===== src/rtl/alu_pkg.sv =====
// Shared definitions for the registered datapath ALU: opcode encodings and default width.
// Optional feature macro: ALU_DIV_EN (enables opcode 5 as unsigned divide).
package alu_pkg;

  localparam int unsigned DEFAULT_WIDTH = 16;
  localparam int unsigned OP_W          = 3;

  localparam logic [OP_W-1:0] OP_ADD   = 3'd0;
  localparam logic [OP_W-1:0] OP_SUB   = 3'd1;
  localparam logic [OP_W-1:0] OP_MUL   = 3'd2;
  localparam logic [OP_W-1:0] OP_PASSB = 3'd3;
  localparam logic [OP_W-1:0] OP_INC   = 3'd4;
  localparam logic [OP_W-1:0] OP_DIV   = 3'd5;
  localparam logic [OP_W-1:0] OP_NOP6  = 3'd6;
  localparam logic [OP_W-1:0] OP_NOP7  = 3'd7;

endpackage


===== src/rtl/alu_divider.sv =====
// Combinational unsigned restoring divider, quotient only; divide-by-zero yields all-ones.
// Only compiled when ALU_DIV_EN is defined, so the default build carries no divider.
`ifdef ALU_DIV_EN
module alu_divider
  import alu_pkg::*;
#(
  parameter int unsigned W = DEFAULT_WIDTH
) (
  input  logic [W-1:0] dividend,
  input  logic [W-1:0] divisor,
  output logic [W-1:0] quotient_c
);

  // Partial remainder carries one extra bit so the shifted value never overflows.
  logic [W:0] rem_c;

  // Shift-subtract one quotient bit per dividend bit, MSB first.
  always_comb begin
    rem_c      = '0;
    quotient_c = '0;
    if (divisor == '0) begin
      quotient_c = '1;
    end else begin
      for (int i = int'(W) - 1; i >= 0; i--) begin
        rem_c = {rem_c[W-1:0], dividend[i]};
        if (rem_c >= {1'b0, divisor}) begin
          rem_c         = rem_c - {1'b0, divisor};
          quotient_c[i] = 1'b1;
        end
      end
    end
  end

endmodule
`endif


===== src/rtl/alu.sv =====
// Registered 16-bit arithmetic unit: one op per clock, result/zero flag/AC-load strobe
// registered with one cycle of latency. Synchronous active-high reset.
// Optional feature macro: ALU_DIV_EN (opcode 5 = unsigned divide; otherwise NOP).
module alu
  import alu_pkg::*;
#(
  parameter int unsigned WIDTH = DEFAULT_WIDTH
) (
  input  logic             clk,
  input  logic             rst,
  input  logic [WIDTH-1:0] in1,
  input  logic [WIDTH-1:0] in2,
  input  logic [OP_W-1:0]  alu_control,
  output logic [WIDTH-1:0] out,
  output logic             zflag,
  output logic             ac_load
);

  logic [WIDTH-1:0] result_c;
  logic             write_c;

`ifdef ALU_DIV_EN
  logic [WIDTH-1:0] quotient_c;

  alu_divider #(
    .W (WIDTH)
  ) u_divider (
    .dividend   (in1),
    .divisor    (in2),
    .quotient_c (quotient_c)
  );
`endif

  // Operation select; non-writing opcodes leave write_c low so the registers hold.
  always_comb begin
    result_c = '0;
    write_c  = 1'b0;
    case (alu_control)
      OP_ADD: begin
        result_c = in1 + in2;
        write_c  = 1'b1;
      end
      OP_SUB: begin
        result_c = in1 - in2;
        write_c  = 1'b1;
      end
      OP_MUL: begin
        result_c = in1 * in2;
        write_c  = 1'b1;
      end
      OP_PASSB: begin
        result_c = in2;
        write_c  = 1'b1;
      end
      OP_INC: begin
        result_c = in1 + WIDTH'(1);
        write_c  = 1'b1;
      end
`ifdef ALU_DIV_EN
      OP_DIV: begin
        result_c = quotient_c;
        write_c  = 1'b1;
      end
`endif
      OP_NOP6, OP_NOP7: begin
        write_c = 1'b0;
      end
      default: begin
        write_c = 1'b0;
      end
    endcase
  end

  // Result, zero flag and load strobe registers; reset discards the op sampled with it.
  always_ff @(posedge clk) begin
    if (rst) begin
      out     <= '0;
      zflag   <= 1'b0;
      ac_load <= 1'b0;
    end else begin
      ac_load <= write_c;
      if (write_c) begin
        out   <= result_c;
        zflag <= (result_c == '0);
      end
    end
  end

endmodule


===== config.mk =====
export PLATFORM = asap7
export DESIGN_NAME = alu
export DESIGN_NICKNAME = d
export VERILOG_FILES = /design/src/rtl/alu_pkg.sv /design/src/rtl/alu_divider.sv /design/src/rtl/alu.sv
export SDC_FILE = /design/constraint.sdc
export NUM_CORES = 1
export LEC_CHECK = 0
export ABC_AREA = 1
export BUFFER_PORTS_ARGS = -buffer_cell BUFx2_ASAP7_75t_R
export CORE_MARGIN = 1.5
export CORE_UTILIZATION = 65
export CORNER = WC
export DETAILED_ROUTE_END_ITERATION = 10
export PLACE_DENSITY_LB_ADDON = 0.12
export SLEW_MARGIN = 20
export SYNTH_ARGS = -nofsm -noshare
export SYNTH_HDL_FRONTEND = slang
export SYNTH_HIERARCHICAL = 1
export SYNTH_MINIMUM_KEEP_SIZE = 0
export SYNTH_SLANG_ARGS = --single-unit

===== constraint.sdc =====
# times in ps, capacitances in fF
create_clock -name clk -period 3110 [get_ports clk]
set_input_delay 466.5 -clock clk [delete_from_list [all_inputs] [get_ports clk]]
set_output_delay 466.5 -clock clk [all_outputs]
set_load 10 [all_outputs]

==> impl_summary.txt, run 1 <==
----------------------------------------------------
[Synth]
  Portion of the post-synthesis area used by sequential elements ... under 10%
  Cell count after synthesis ... approximately 910
  Post-synthesis cell area ... 96.7 um2
  Leading area contributor after synthesis ... FAx1_ASAP7_75t_R
  Area fraction of the dominant cell type after synthesis ... 17.1%
  Number of distinct library cells after synthesis ... 38
  Area share of xor/xnor cells in the synthesized design ... 16.0%
  Total of flip-flops plus latches after synthesis ... 18
  Adder-cell area share of the yosys netlist ... about 17%
  YS warnings ... 32
  Average cell area after synthesis ... about 0.11 um2
  Basic-gate share of the synthesized area counting and, or, nand and nor cells ... between 30% and 40%
  Cell types with the largest area share after synthesis ... FAx1_ASAP7_75t_R 17%, XOR2x2_ASAP7_75t_R 14%, AND2x2_ASAP7_75t_R 12%
  Net count of the mapped netlist ... approximately 1000
  Compound-gate portion of the synthesized area ... 17.3%
  Dominant combinational cell family by area after synthesis ... simple AND/OR/NAND/NOR gates

[Clock network]
  Root cell of the clock tree ... BUFx4_ASAP7_75t_R
  Postcts setup bufs ... 0
  CTS Buf Count ... 3
  Total of cells resized after clock tree synthesis ... 0
  CTS H-tree lvls ... 1
  Quantity of hold-fixing buffers added after cts ... 0
  Source-to-sink clock delay at the later pin of the worst-skew pair ... 73 ps
  Clk sink count ... 18
  Clock-pin slew on the worst setup and hold paths ... approximately 30 ps
  TritonCTS clock tree ... built
  Clk buf depth ... 2

[Critical path]
  Maximum cell stage delay along the critical path ... around 100 ps
  Crit path launch type ... primary input
  Critical Path AT ... between 1500 and 2000 ps
  Critical path fanouts, max ... 18
  Critical path type ... primary input to flip-flop
  Critical path's slowest cell ... FAx1_ASAP7_75t_R
  Data required time of the worst path ... approximately 3200 ps
  Sort of element at the end of the critical path ... flip-flop

[GRT]
  Total gr overflow ... 0
  Largest net degree at the start of global routing ... 24
  Wire length of the first global-routing pass ... a little over 3000 um
  Overall global routing resource usage ... around a tenth
  Number of global-route vias before repair ... 6699

[Floorplan]
  Die Height ... around 15 um
  Full die area ... approximately 230 um2
  Core Footprint ... approximately 140 um2
  Initial core utilization ... 67.0%
  Standard-cell row count ... 44
  Number of I/O pins ... 55
  Width of the die ... 15.2 um

[Placed design]
  Final HPWL from detailed placement ... around 1600 um
  Routability-driven placement congestion ratio ... ~0.57
  Port-buffer cells ... 54

[Flow run]
  Maximum Capacitance Violations ... 0

[Layout]
  Growth of design area from synthesis to finish ... 2.84%
  Filler Cells Inserted ... 838
  Proportion of layout cells with a drive suffix above 1 ... 36.9%
  Antenna fix cells ... 0
  Most frequent standard cell in the layout excluding fill and tap cells ... INVx1_ASAP7_75t_R
  Most used cells in the layout excluding fill and tap cells ... 194 x INVx1_ASAP7_75t_R, 138 x AND2x2_ASAP7_75t_R, 85 x XOR2x2_ASAP7_75t_R
  Final Net Count ... 1035

[Timing]
  Transition time at the pin with the least slew margin ... 192 ps
  Final cycle utilization of the critical path ... 49.7%
  FMAX ... 0.647 GHz
  Slew headroom ... between 40% and 50%
  Final critical delay including setup and external delays ... approximately 1500 ps
  Total negative setup slack ... 0 ps
  Largest clock skew in the final design ... 0 ps
  Setup repair after global routing missed its margin ... no
  Hold_ws ... around 100 ps
  Total of endpoints with negative setup slack in the final report ... 0
  Final number of max-transition violations ... 0
  Final Hold Violating Endpoints ... 0

[Pwr]
  Clock Power Share ... between 2 and 2.5%
  Switch Pwr ... 0.0665 mW
  Switching part of the total ... roughly 47%
  Internal power ... 0.0726 mW
  Fraction of power consumed by sequential logic ... roughly 5.7%
  Total power after layout ... ~0.14 mW
  Fraction of power consumed by combinational cells ... ~92%
  Worst IR drop on VDD ... around 0.94 mV
  Power density relative to cell area ... about 1400 nW/um2
  Leak Pwr ... about 1000 nW

[Drt]
  DR vias/cell ... 6.71
  Wire length after detailed routing ... between 1500 and 2000 um
  Count of antenna-violating nets left after detailed routing ... 0
  Initial DRT Pass Iterations ... 3
  Violation count after the first detailed-routing iteration ... 120
  Via Count ... between 6000 and 7000
  Wire length per cell ... between 1.5 and 2 um
  DRC violation count after routing ... 0

[Hold path]
  Worst min-delay path category ... flip-flop to flip-flop

[Run status]
  Outcome ... finished clean

----------------------------------------------------
==> metrics by stage <==
step                      utilization (%)  instances  area (um2)  setup slack, ps
after floorplan                         -        906        96.7             1544
after global placement               68.7       1000        99.1             1493
after detailed placement             68.7       1000        99.1             1478
after CTS                            68.9       1003        99.4             1561
after global routing                 68.9       1003        99.4             1509
final                                68.9       1003        99.4             1564
==> worst max-delay path: cells and delay by family <==
family	cells	cell delay (ps)
XOR/XNOR	2	104
AND/OR/NAND/NOR	3	131
buffers and inverters	7	245
AO/OA/AOI/OAI	8	295
adder cells (fa/ha/maj)	6	345
==> worst paths after layout <==
kind / cells past startpoint / slack (ps) / from / end
hold reg to reg: 2 / 103 / out[6] / out[6]
setup / recovery: 26 / 1564 / in1[0] / zflag
setup reg to reg: 3 / 2933 / out[14] / out[14]
hold / removal: 2 / 103 / out[6] / out[6]
==> flip-flops by register name, indices dropped and copies added (netlist names) <==
name	count
zflag	1
out	16
ac_load	1
==> cell families after synthesis <==
group,count (synthesis)
buffers and inverters,248
XOR/XNOR,96
AO/OA/AOI/OAI,146
adder cells (fa/ha/maj),83
flip-flops,18
AND/OR/NAND/NOR,315
==> power by group through the flow <==
stage	combinational (mW)	clock (mW)	sequential, mW
after global routing	0.135	0.00323	0.00799
after floorplan	0.118	0	0.00809
after CTS	0.129	0.00310	0.00793
after global placement	0.128	0	0.00812
final	0.129	0.00302	0.00793
after detailed placement	0.129	0	0.00814
==> Yosys cell counts <==
| cell type | count |
|---|---|
| BUFx6f_ASAP7_75t_R | 5 |
| INVx2_ASAP7_75t_R | 1 |
| AO221x1_ASAP7_75t_R | 3 |
| AOI22x1_ASAP7_75t_R | 9 |
| OA21x2_ASAP7_75t_R | 14 |
| XOR2x1_ASAP7_75t_R | 2 |
| OAI22x1_ASAP7_75t_R | 3 |
| OR2x2_ASAP7_75t_R | 7 |
| AOI211x1_ASAP7_75t_R | 1 |
| NOR3x2_ASAP7_75t_R | 1 |
| AO22x1_ASAP7_75t_R | 2 |
| XOR2x2_ASAP7_75t_R | 85 |
| AO32x1_ASAP7_75t_R | 5 |
| XNOR2x2_ASAP7_75t_R | 9 |
| OA211x2_ASAP7_75t_R | 2 |
| NAND2x2_ASAP7_75t_R | 8 |
| AOI21x1_ASAP7_75t_R | 45 |
| INVx3_ASAP7_75t_R | 4 |
| OAI21x1_ASAP7_75t_R | 36 |
| AND2x2_ASAP7_75t_R | 138 |
| INVx8_ASAP7_75t_R | 1 |
| INVx1_ASAP7_75t_R | 194 |
| NOR2x2_ASAP7_75t_R | 6 |
| NAND2x1_ASAP7_75t_R | 71 |
| OR3x1_ASAP7_75t_R | 3 |
| AO21x1_ASAP7_75t_R | 24 |
| AND3x1_ASAP7_75t_R | 15 |
| NOR2x1_ASAP7_75t_R | 56 |
| NAND3x1_ASAP7_75t_R | 6 |
| BUFx3_ASAP7_75t_R | 1 |
| OA22x2_ASAP7_75t_R | 2 |
| NAND3x2_ASAP7_75t_R | 1 |
| FAx1_ASAP7_75t_R | 81 |
| DFFHQNx1_ASAP7_75t_R | 18 |
| BUFx2_ASAP7_75t_R | 41 |
| NOR3x1_ASAP7_75t_R | 3 |
| BUFx12f_ASAP7_75t_R | 1 |
| MAJx2_ASAP7_75t_R | 2 |
==> area by class of cell <==
class	instances	area, um2	area share, %
inverters	200	8.98	9.03
clock buffers	3	0.306	0.308
multi-input cells	640	78.4	78.8
well taps	88	2.57	2.58
repair buffers	54	3.94	3.96
flip-flops and latches	18	5.25	5.28
==> per-layer routing <==
metal  part of all wire (%)  up-vias  global-route usage, %  wire length, um
M5                      3.0        2                   1.65               57
M7                        0        -                      0                0
M3                       52      388                   22.7              988
M4                       10       56                   2.04              198
M2                       34     3749                   22.7              644
M1                        -     2537                      -                -
M6                        0        0                      0                0
Power figures use the tool's default switching activity.
==> inputs of run 2 (changes only) <==
- ABC_AREA: 1 -> 0
- CORE_UTILIZATION: 65 -> 63
- clock period: 3110 -> 1475 ps (I/O delays scaled with it)
==> run 2 against run 1 <==
Net effect: clock power rose by 150%; worst setup slack got worse by 1400 ps; non-clock buffer count rose by 17; cell count fell by 5.3%; wire length rose by 11%; die area fell by 0.97%; register-to-register slack got worse by 1600 ps; core utilization fell by 1.6 points; count of clock-buffer cells in the layout rose by 1; sequential share of layout area rose by 0.15 points; power rose by 110%; combinational power rose by 110%.
==> impl_summary.txt, run 2 <==
----------------------------------------------------
[Timing]
  Final Hold Violating Endpoints ... 0 (unchanged)
  FMAX ... around 0.74 GHz
  Final critical delay including setup and external delays ... 1354 ps
  Transition time at the pin with the least slew margin ... 220 ps (+27.6 ps)
  Total negative setup slack ... 0 ps (unchanged)
  Final number of max-transition violations ... 0 (unchanged)
  Setup repair after global routing missed its margin ... no
  Largest clock skew in the final design ... 0 ps (unchanged)
  Total of endpoints with negative setup slack in the final report ... 0 (unchanged)
  Final cycle utilization of the critical path ... 91.8%
  Slew headroom ... 31.4% (-8.6 points)

[Placed design]
  Routability-driven placement congestion ratio ... 0.593 (+3.3%)
  Final HPWL from detailed placement ... 1770 um (+8.4%)
  Instance count after placement with tap cells included ... 946 (-5.4%)
  Placed inst area ... 96.2 um2 (-2.9%)
  Port-buffer cells ... 54 (unchanged)

[Clock network]
  Total of cells resized after clock tree synthesis ... 0 (unchanged)
  CTS Buf Count ... 3 (unchanged)
  Root cell of the clock tree ... BUFx4_ASAP7_75t_R
  Postcts setup bufs ... 0 (unchanged)
  TritonCTS clock tree ... built
  Clock-pin slew on the worst setup and hold paths ... 33 ps (+3 ps)
  Source-to-sink clock delay at the later pin of the worst-skew pair ... 74 ps (about the same)
  CTS H-tree lvls ... 1 (unchanged)
  Clk sink count ... 18 (unchanged)
  Quantity of hold-fixing buffers added after cts ... 0 (unchanged)
  Clk buf depth ... 2 (unchanged)

[Layout]
  Growth of design area from synthesis to finish ... 4.41%
  Leading registers by flop count ... out: 16 flops, ac_load: 1 flops, zflag: 1 flops
  Register bank with the most flops ... out
  Max FFs per register ... 16 (unchanged)
  Post-layout instance area ... 96.6 um2 (-2.8%)
  Final Net Count ... 981 (-5.2%)
  Proportion of layout cells with a drive suffix above 1 ... 49.7% (+13 points)
  Most used cells in the layout excluding fill and tap cells ... 158 x INVx1_ASAP7_75t_R, 146 x AND2x2_ASAP7_75t_R, 81 x FAx1_ASAP7_75t_R
  Antenna fix cells ... 0 (unchanged)
  Most frequent standard cell in the layout excluding fill and tap cells ... INVx1_ASAP7_75t_R
  Post-route non-filler standard cell count ... 950 (-5.3%)
  Filler Cells Inserted ... 831 (-0.84%)

[Critical path]
  Buffers plus inverters on the worst setup path ... 5 (-2)
  Chain of cells forming the critical path ... BUFx2 -> AND2x2 -> FAx1 -> INVx1 -> FAx1 -> OR3x1 -> INVx1 -> FAx1 -> XOR2x2 -> FAx1 -> INVx1 -> FAx1 -> INVx1 -> FAx1 -> MAJx2 -> MAJx2 -> MAJx2 -> MAJx2 -> MAJx2 -> MAJx2 -> XNOR2x2 -> AO222x2 -> OA21x2
  Critical path fanouts, max ... 17 (-1)
  Maximum cell stage delay along the critical path ... 106 ps (+6 ps)
  Critical Path AT ... 1423 ps (-175 ps)
  Data required time of the worst path ... 1544 ps (-1618 ps)
  Critical path type ... primary input to flip-flop
  Cell type group with the largest total delay on the critical path ... adder cells
  Critical path's slowest cell ... FAx1_ASAP7_75t_R
  Crit path launch type ... primary input
  Sort of element at the end of the critical path ... flip-flop

[Floorplan]
  Die Height ... 15.1 um (-0.49%)
  Width of the die ... 15.1 um (-0.49%)
  Initial core utilization ... 64.4% (-2.6 points)
  Core Footprint ... 144 um2 (-0.44%)
  Full die area ... 229 um2 (-0.97%)
  Standard-cell row count ... 44 (unchanged)
  Number of I/O pins ... 55 (unchanged)

[Synth]
  YS warnings ... 32 (unchanged)
  Post-synthesis cell area ... 92.6 um2 (-4.3%)
  Total of flip-flops plus latches after synthesis ... 18 (unchanged)
  Average cell area after synthesis ... 0.110 um2 (+3.1%)
  Area share of xor/xnor cells in the synthesized design ... 17.7% (+1.7 points)
  Commonest cells in the netlist ... 158 x INVx1_ASAP7_75t_R, 146 x AND2x2_ASAP7_75t_R, 81 x FAx1_ASAP7_75t_R
  Dominant combinational cell family by area after synthesis ... simple AND/OR/NAND/NOR gates
  Adder-cell area share of the yosys netlist ... 21.3% (+3.9 points)
  Basic-gate share of the synthesized area counting and, or, nand and nor cells ... 28.2% (-2.3 points)
  Cell count after synthesis ... 841 (-7.2%)
  Number of distinct library cells after synthesis ... 38 (unchanged)
  Compound-gate portion of the synthesized area ... 15.3% (-2.0 points)
  Leading area contributor after synthesis ... FAx1_ASAP7_75t_R
  Cell types with the largest area share after synthesis ... FAx1_ASAP7_75t_R 18%, AND2x2_ASAP7_75t_R 14%, XNOR2x2_ASAP7_75t_R 12%
  Async SR Flop Fraction ... 0% (unchanged)
  Count leader, synth ... INVx1_ASAP7_75t_R
  Area fraction of the dominant cell type after synthesis ... 17.9% (+0.76 points)
  Portion of the post-synthesis area used by sequential elements ... 5.67% (+0.24 points)
  Net count of the mapped netlist ... 959 (-6.3%)
  Ys flop type ... DFFHQNx1_ASAP7_75t_R

[GRT]
  Largest net degree at the start of global routing ... 29 (+21%)
  Total gr overflow ... 0 (unchanged)
  Number of global-route vias before repair ... 6690 (-0.13%)
  Overall global routing resource usage ... 11.2% (+0.92 points)
  Wire length of the first global-routing pass ... 3340 um (+7.6%)

[Drt]
  Wire length after detailed routing ... 2090 um (+11%)
  Initial DRT Pass Iterations ... 4 (+1)
  Wire length per cell ... 2.20 um (+17%)
  Total length of routed M3 wires ... 1090 um (+9.9%)
  Amount of wire on M4 after detailed routing ... 253 um (+28%)
  M2 Wirelength ... 713 um (+11%)
  Violation count after the first detailed-routing iteration ... 179 (+49%)
  DR vias/cell ... 7.36 (+9.6%)
  Via Count ... 6988 (+3.8%)
  DRC violation count after routing ... 0 (unchanged)
  Count of antenna-violating nets left after detailed routing ... 0 (unchanged)

[Pwr]
  Switching part of the total ... 43.4% (-4.0 points)
  Switch Pwr ... 0.129 mW (+95%)
  Internal power ... 0.167 mW (+130%)
  Power density relative to cell area ... 3080 nW/um2 (+120%)
  Clock Power Share ... 2.5% (+0.3 points)
  Leak Pwr ... 1010 nW (+1.3%)
  Fraction of power consumed by combinational cells ... 92.0% (-0.2 points)
  Worst IR drop on VDD ... 1.33 mV (+41%)
  Fraction of power consumed by sequential logic ... 5.5% (-0.2 points)

[Flow run]
  Maximum Capacitance Violations ... 0 (unchanged)

[Hold path]
  Worst min-delay path category ... flip-flop to flip-flop

[Run status]
  Outcome ... finished clean

----------------------------------------------------
-- run 2: changes by cell type after synthesis, sizes merged, moves of 38 or more --
cell and change:
AOI21 -38, XNOR2 +59, NAND2 -53, INV -41, XOR2 -53, NOR2 -38
-- run 2: per-layer routing --
layer	vias up	part of all wire (%)	global-route usage [%]
M1	2520	-	-
M2	3942	34	25.7
M3	469	52	24.5
M4	55	12	2.00
M5	2	1.9	1.14
M6	0	0	0
M7	-	0	0
-- run 2: per-stage QoR --
step | total power [mW] | hold WS, ps | setup slack (ps) | utilization, %
2_1_floorplan | 0.256 | 90.8 | 32.0 | -
3_3_place_gp | 0.287 | 98.1 | 73.9 | 67.0
3_5_place_dp | 0.290 | 96.6 | 41.6 | 67.0
4_1_cts | 0.297 | 99.7 | 122 | 67.2
5_1_grt | 0.310 | 103 | 72.2 | 67.2
6_report | 0.298 | 101 | 121 | 67.2
-- run 2: cell type report --
| type | count | area [um2] | share of cell area (%) |
|---|---|---|---|
| clock buffer | 4 | 0.423 | 0.438 |
| inverter | 159 | 6.97 | 7.21 |
| multi-input combinational | 610 | 76.3 | 78.9 |
| sequential | 18 | 5.25 | 5.43 |
| tap | 88 | 2.57 | 2.66 |
| timing repair buffer | 71 | 5.18 | 5.36 |
-- run 2: tightest hold or removal path: cells and delay by family (launching register included) --
family             cells  cell delay [ps]
DFF                    1               81
and+or+nand+nor        1               29
AOI/OAI and AO/OA      1               13
-- run 2: logic make-up (layout without fill, tap and decap cells) --
kind of cell / Yosys count / after routing
flops: 18 / 18
xor+xnor: 102 / 102
compound gates: 117 / 117
simple gates: 286 / 286
fa+ha+maj: 105 / 105
buf+inv: 213 / 234
-- run 2: final timing paths --
check           from  endpoint  slack, ps  cells past startpoint
min           out[0]    out[0]        101                      2
max           in1[4]   out[15]        121                     23
min reg2reg   out[0]    out[0]        101                      2
max reg2reg  out[15]   out[15]       1285                      3
-- run 2: power by group through the flow --
stage	clock network [mW]	logic [mW]	registers, mW
after floorplan	0	0.239	0.0168
after global placement	0	0.270	0.0170
after detailed placement	0	0.273	0.0170
after CTS	0.00742	0.273	0.0166
after global routing	0.00775	0.285	0.0166
final	0.00744	0.274	0.0165
==> inputs of run 3 (changes only) <==
- PLACE_DENSITY: default -> 0.84
- PLACE_DENSITY_LB_ADDON: 0.12 -> default
==> run 3 against run 2 <==
Net effect: worst hold slack lost 4.5 ps; first-iteration DRC count is 12% lower; global-route usage fell by 0.54 points; via count is 1.2% lower; die area stayed put; combinational power down 2%; cell area decreased by 0.26%; largest power group unchanged.
==> impl_summary.txt, run 3 (synthesized netlist as in run 2, its figures left out) <==
----------------------------------------------------
[Run status]
  Outcome ... finished clean

[Critical path]
  Sort of element at the end of the critical path ... flip-flop
  Critical path fanouts, max ... 17 (unchanged)
  Crit path launch type ... primary input
  Buffers plus inverters on the worst setup path ... 4 (-1)
  Critical path's slowest cell ... FAx1_ASAP7_75t_R
  Critical Path AT ... 1403 ps (-20 ps)
  Most frequent cell on the critical path ... MAJx2_ASAP7_75t_R
  Chain of cells forming the critical path ... BUFx2 -> AND2x2 -> FAx1 -> INVx1 -> FAx1 -> OR3x1 -> INVx1 -> FAx1 -> XOR2x2 -> FAx1 -> INVx1 -> FAx1 -> MAJx2 -> MAJx2 -> MAJx2 -> MAJx2 -> MAJx2 -> MAJx2 -> XNOR2x2 -> AO22x1 -> AO211x2 -> OR5x1 -> OAI21x1
  Maximum cell stage delay along the critical path ... 105 ps (-2 ps)
  Critical path type ... primary input to flip-flop
  Data required time of the worst path ... 1531 ps (-13 ps)
  Cell type group with the largest total delay on the critical path ... adder cells

[Floorplan]
  Number of I/O pins ... 55 (unchanged)
  Full die area ... 229 um2 (unchanged)
  Initial core utilization ... 64.4% (unchanged)
  Width of the die ... 15.1 um (unchanged)
  Core Footprint ... 144 um2 (unchanged)
  Standard-cell row count ... 44 (unchanged)
  Die Height ... 15.1 um (unchanged)

[Drt]
  Via Count ... 6903 (-1.2%)
  DRC violation count after routing ... 0 (unchanged)
  Violation count after the first detailed-routing iteration ... 157 (-12%)
  Initial DRT Pass Iterations ... 4 (unchanged)
  Count of antenna-violating nets left after detailed routing ... 0 (unchanged)
  Wire length per cell ... 2.08 um (-5.5%)
  Wire length after detailed routing ... 1970 um (-5.9%)
  DR vias/cell ... 7.30 (-0.80%)

[Layout]
  Growth of design area from synthesis to finish ... 4.14%
  Max FFs per register ... 16 (unchanged)
  Area of the multi-input gates ... 76.3 um2 (unchanged)
  Post-layout instance area ... 96.4 um2 (-0.26%)
  Leading registers by flop count ... out: 16 flops, ac_load: 1 flops, zflag: 1 flops
  Most used cells in the layout excluding fill and tap cells ... 158 x INVx1_ASAP7_75t_R, 146 x AND2x2_ASAP7_75t_R, 81 x FAx1_ASAP7_75t_R
  Filler Cells Inserted ... 806 (-3.0%)
  Register bank with the most flops ... out
  Proportion of layout cells with a drive suffix above 1 ... 49.4% (-0.23 points)
  Sequential standard cell area ... 5.25 um2 (unchanged)
  Antenna fix cells ... 0 (unchanged)
  Most frequent standard cell in the layout excluding fill and tap cells ... INVx1_ASAP7_75t_R
  Final Net Count ... 977 (-0.41%)

[GRT]
  Overall global routing resource usage ... 10.6% (-0.54 points)
  Total gr overflow ... 0 (unchanged)
  Wire length of the first global-routing pass ... 3200 um (-4.3%)
  Largest net degree at the start of global routing ... 29 (unchanged)
  Number of global-route vias before repair ... 6571 (-1.8%)

[Timing]
  Final cycle utilization of the critical path ... 91.3% (-0.48 points)
  Total negative setup slack ... 0 ps (unchanged)
  Final number of max-transition violations ... 0 (unchanged)
  Slew headroom ... 36.3% (+5.0 points)
  Largest clock skew in the final design ... 0 ps (unchanged)
  Final Hold Violating Endpoints ... 0 (unchanged)
  Final critical delay including setup and external delays ... 1347 ps (-7.05 ps)
  Transition time at the pin with the least slew margin ... 204 ps (-15.9 ps)
  Total of endpoints with negative setup slack in the final report ... 0 (unchanged)
  PnR worst setup slack ... 128 ps (+7.05 ps)
  FMAX ... 0.742 GHz (+0.52%)
  Setup repair after global routing missed its margin ... no

[Placed design]
  Routability-driven placement congestion ratio ... 0.578 (-2.5%)
  Worst Setup Slack post-DPL ... 45.3 ps (+3.68 ps)
  Placed inst area ... 96.0 um2 (-0.26%)
  Final HPWL from detailed placement ... 1660 um (-5.9%)
  Port-buffer cells ... 54 (unchanged)

[Clock network]
  Clock-pin slew on the worst setup and hold paths ... 32 ps (about the same)
  Quantity of hold-fixing buffers added after cts ... 0 (unchanged)
  Total of cells resized after clock tree synthesis ... 0 (unchanged)
  Postcts setup bufs ... 0 (unchanged)
  Clk buf depth ... 2 (unchanged)
  TritonCTS clock tree ... built
  Clk sink count ... 18 (unchanged)
  CTS Buf Count ... 3 (unchanged)
  Root cell of the clock tree ... BUFx4_ASAP7_75t_R
  Source-to-sink clock delay at the later pin of the worst-skew pair ... 75 ps (about the same)
  CTS H-tree lvls ... 1 (unchanged)

[Flow run]
  Maximum Capacitance Violations ... 0 (unchanged)

[Pwr]
  Worst IR drop on VDD ... 2.39 mV (+80%)
  Leak Pwr ... 1000 nW (-0.26%)
  Power density relative to cell area ... 3030 nW/um2 (-1.6%)

[Hold path]
  Worst min-delay path category ... flip-flop to flip-flop

----------------------------------------------------
==> run 3: changes by cell type in the layout (fill, tap and decap cells not counted) <==
cell,delta
BUFx2_ASAP7_75t_R,-5
BUFx5_ASAP7_75t_R,+1
==> run 3: cell type report <==
type / instances / area share, %
clock buffers: 4 / 0.439
inverters: 159 / 7.23
multi-input cells: 610 / 79.1
flip-flops and latches: 18 / 5.45
well taps: 88 / 2.66
repair buffers: 67 / 5.11
==> run 3: final timing paths <==
check | end | slack (ps) | cells after the start | start
setup reg to reg | out[10] | 1288 | 3 | out[10]
setup / recovery | zflag | 128 | 23 | in1[4]
hold / removal | out[0] | 97 | 2 | out[0]
hold reg to reg | out[0] | 97 | 2 | out[0]
==> run 3: stage by stage <==
stage	instances	hold slack [ps]	power [mW]	utilization (%)
CTS	946	96.8	0.293	67.1
floorplan	841	90.8	0.256	-
detailed placement	942	95.6	0.285	66.8
finish	946	96.6	0.292	67.1
global route	946	102	0.304	67.1
global placement	942	96.2	0.282	66.8
==> run 3: layer usage <==
layer | track usage, % | vias up | part of all wire (%) | wire, um
M7 | 0 | - | 0 | 0
M6 | 0 | 0 | 0 | 0
M5 | 1.27 | 0 | 1.9 | 38
M4 | 1.85 | 49 | 13 | 250
M3 | 23.4 | 495 | 52 | 1030
M2 | 24.3 | 3845 | 33 | 652
M1 | - | 2514 | - | -
==> run 3: tightest hold or removal path, cell delays in order, from the launching register on <==
cell,delay [ps]
DFFHQNx1_ASAP7_75t_R,78
OR3x1_ASAP7_75t_R,28
AOI21x1_ASAP7_75t_R,13
==> run 3: where the power goes <==
group | internal, mW | leakage [nW] | switching, mW
Sequential | 0.0157 | 49.9 | 0.000692
Combinational | 0.145 | 946 | 0.122
Clock | 0.00384 | 6.84 | 0.00382
Total | 0.165 | 1000 | 0.126
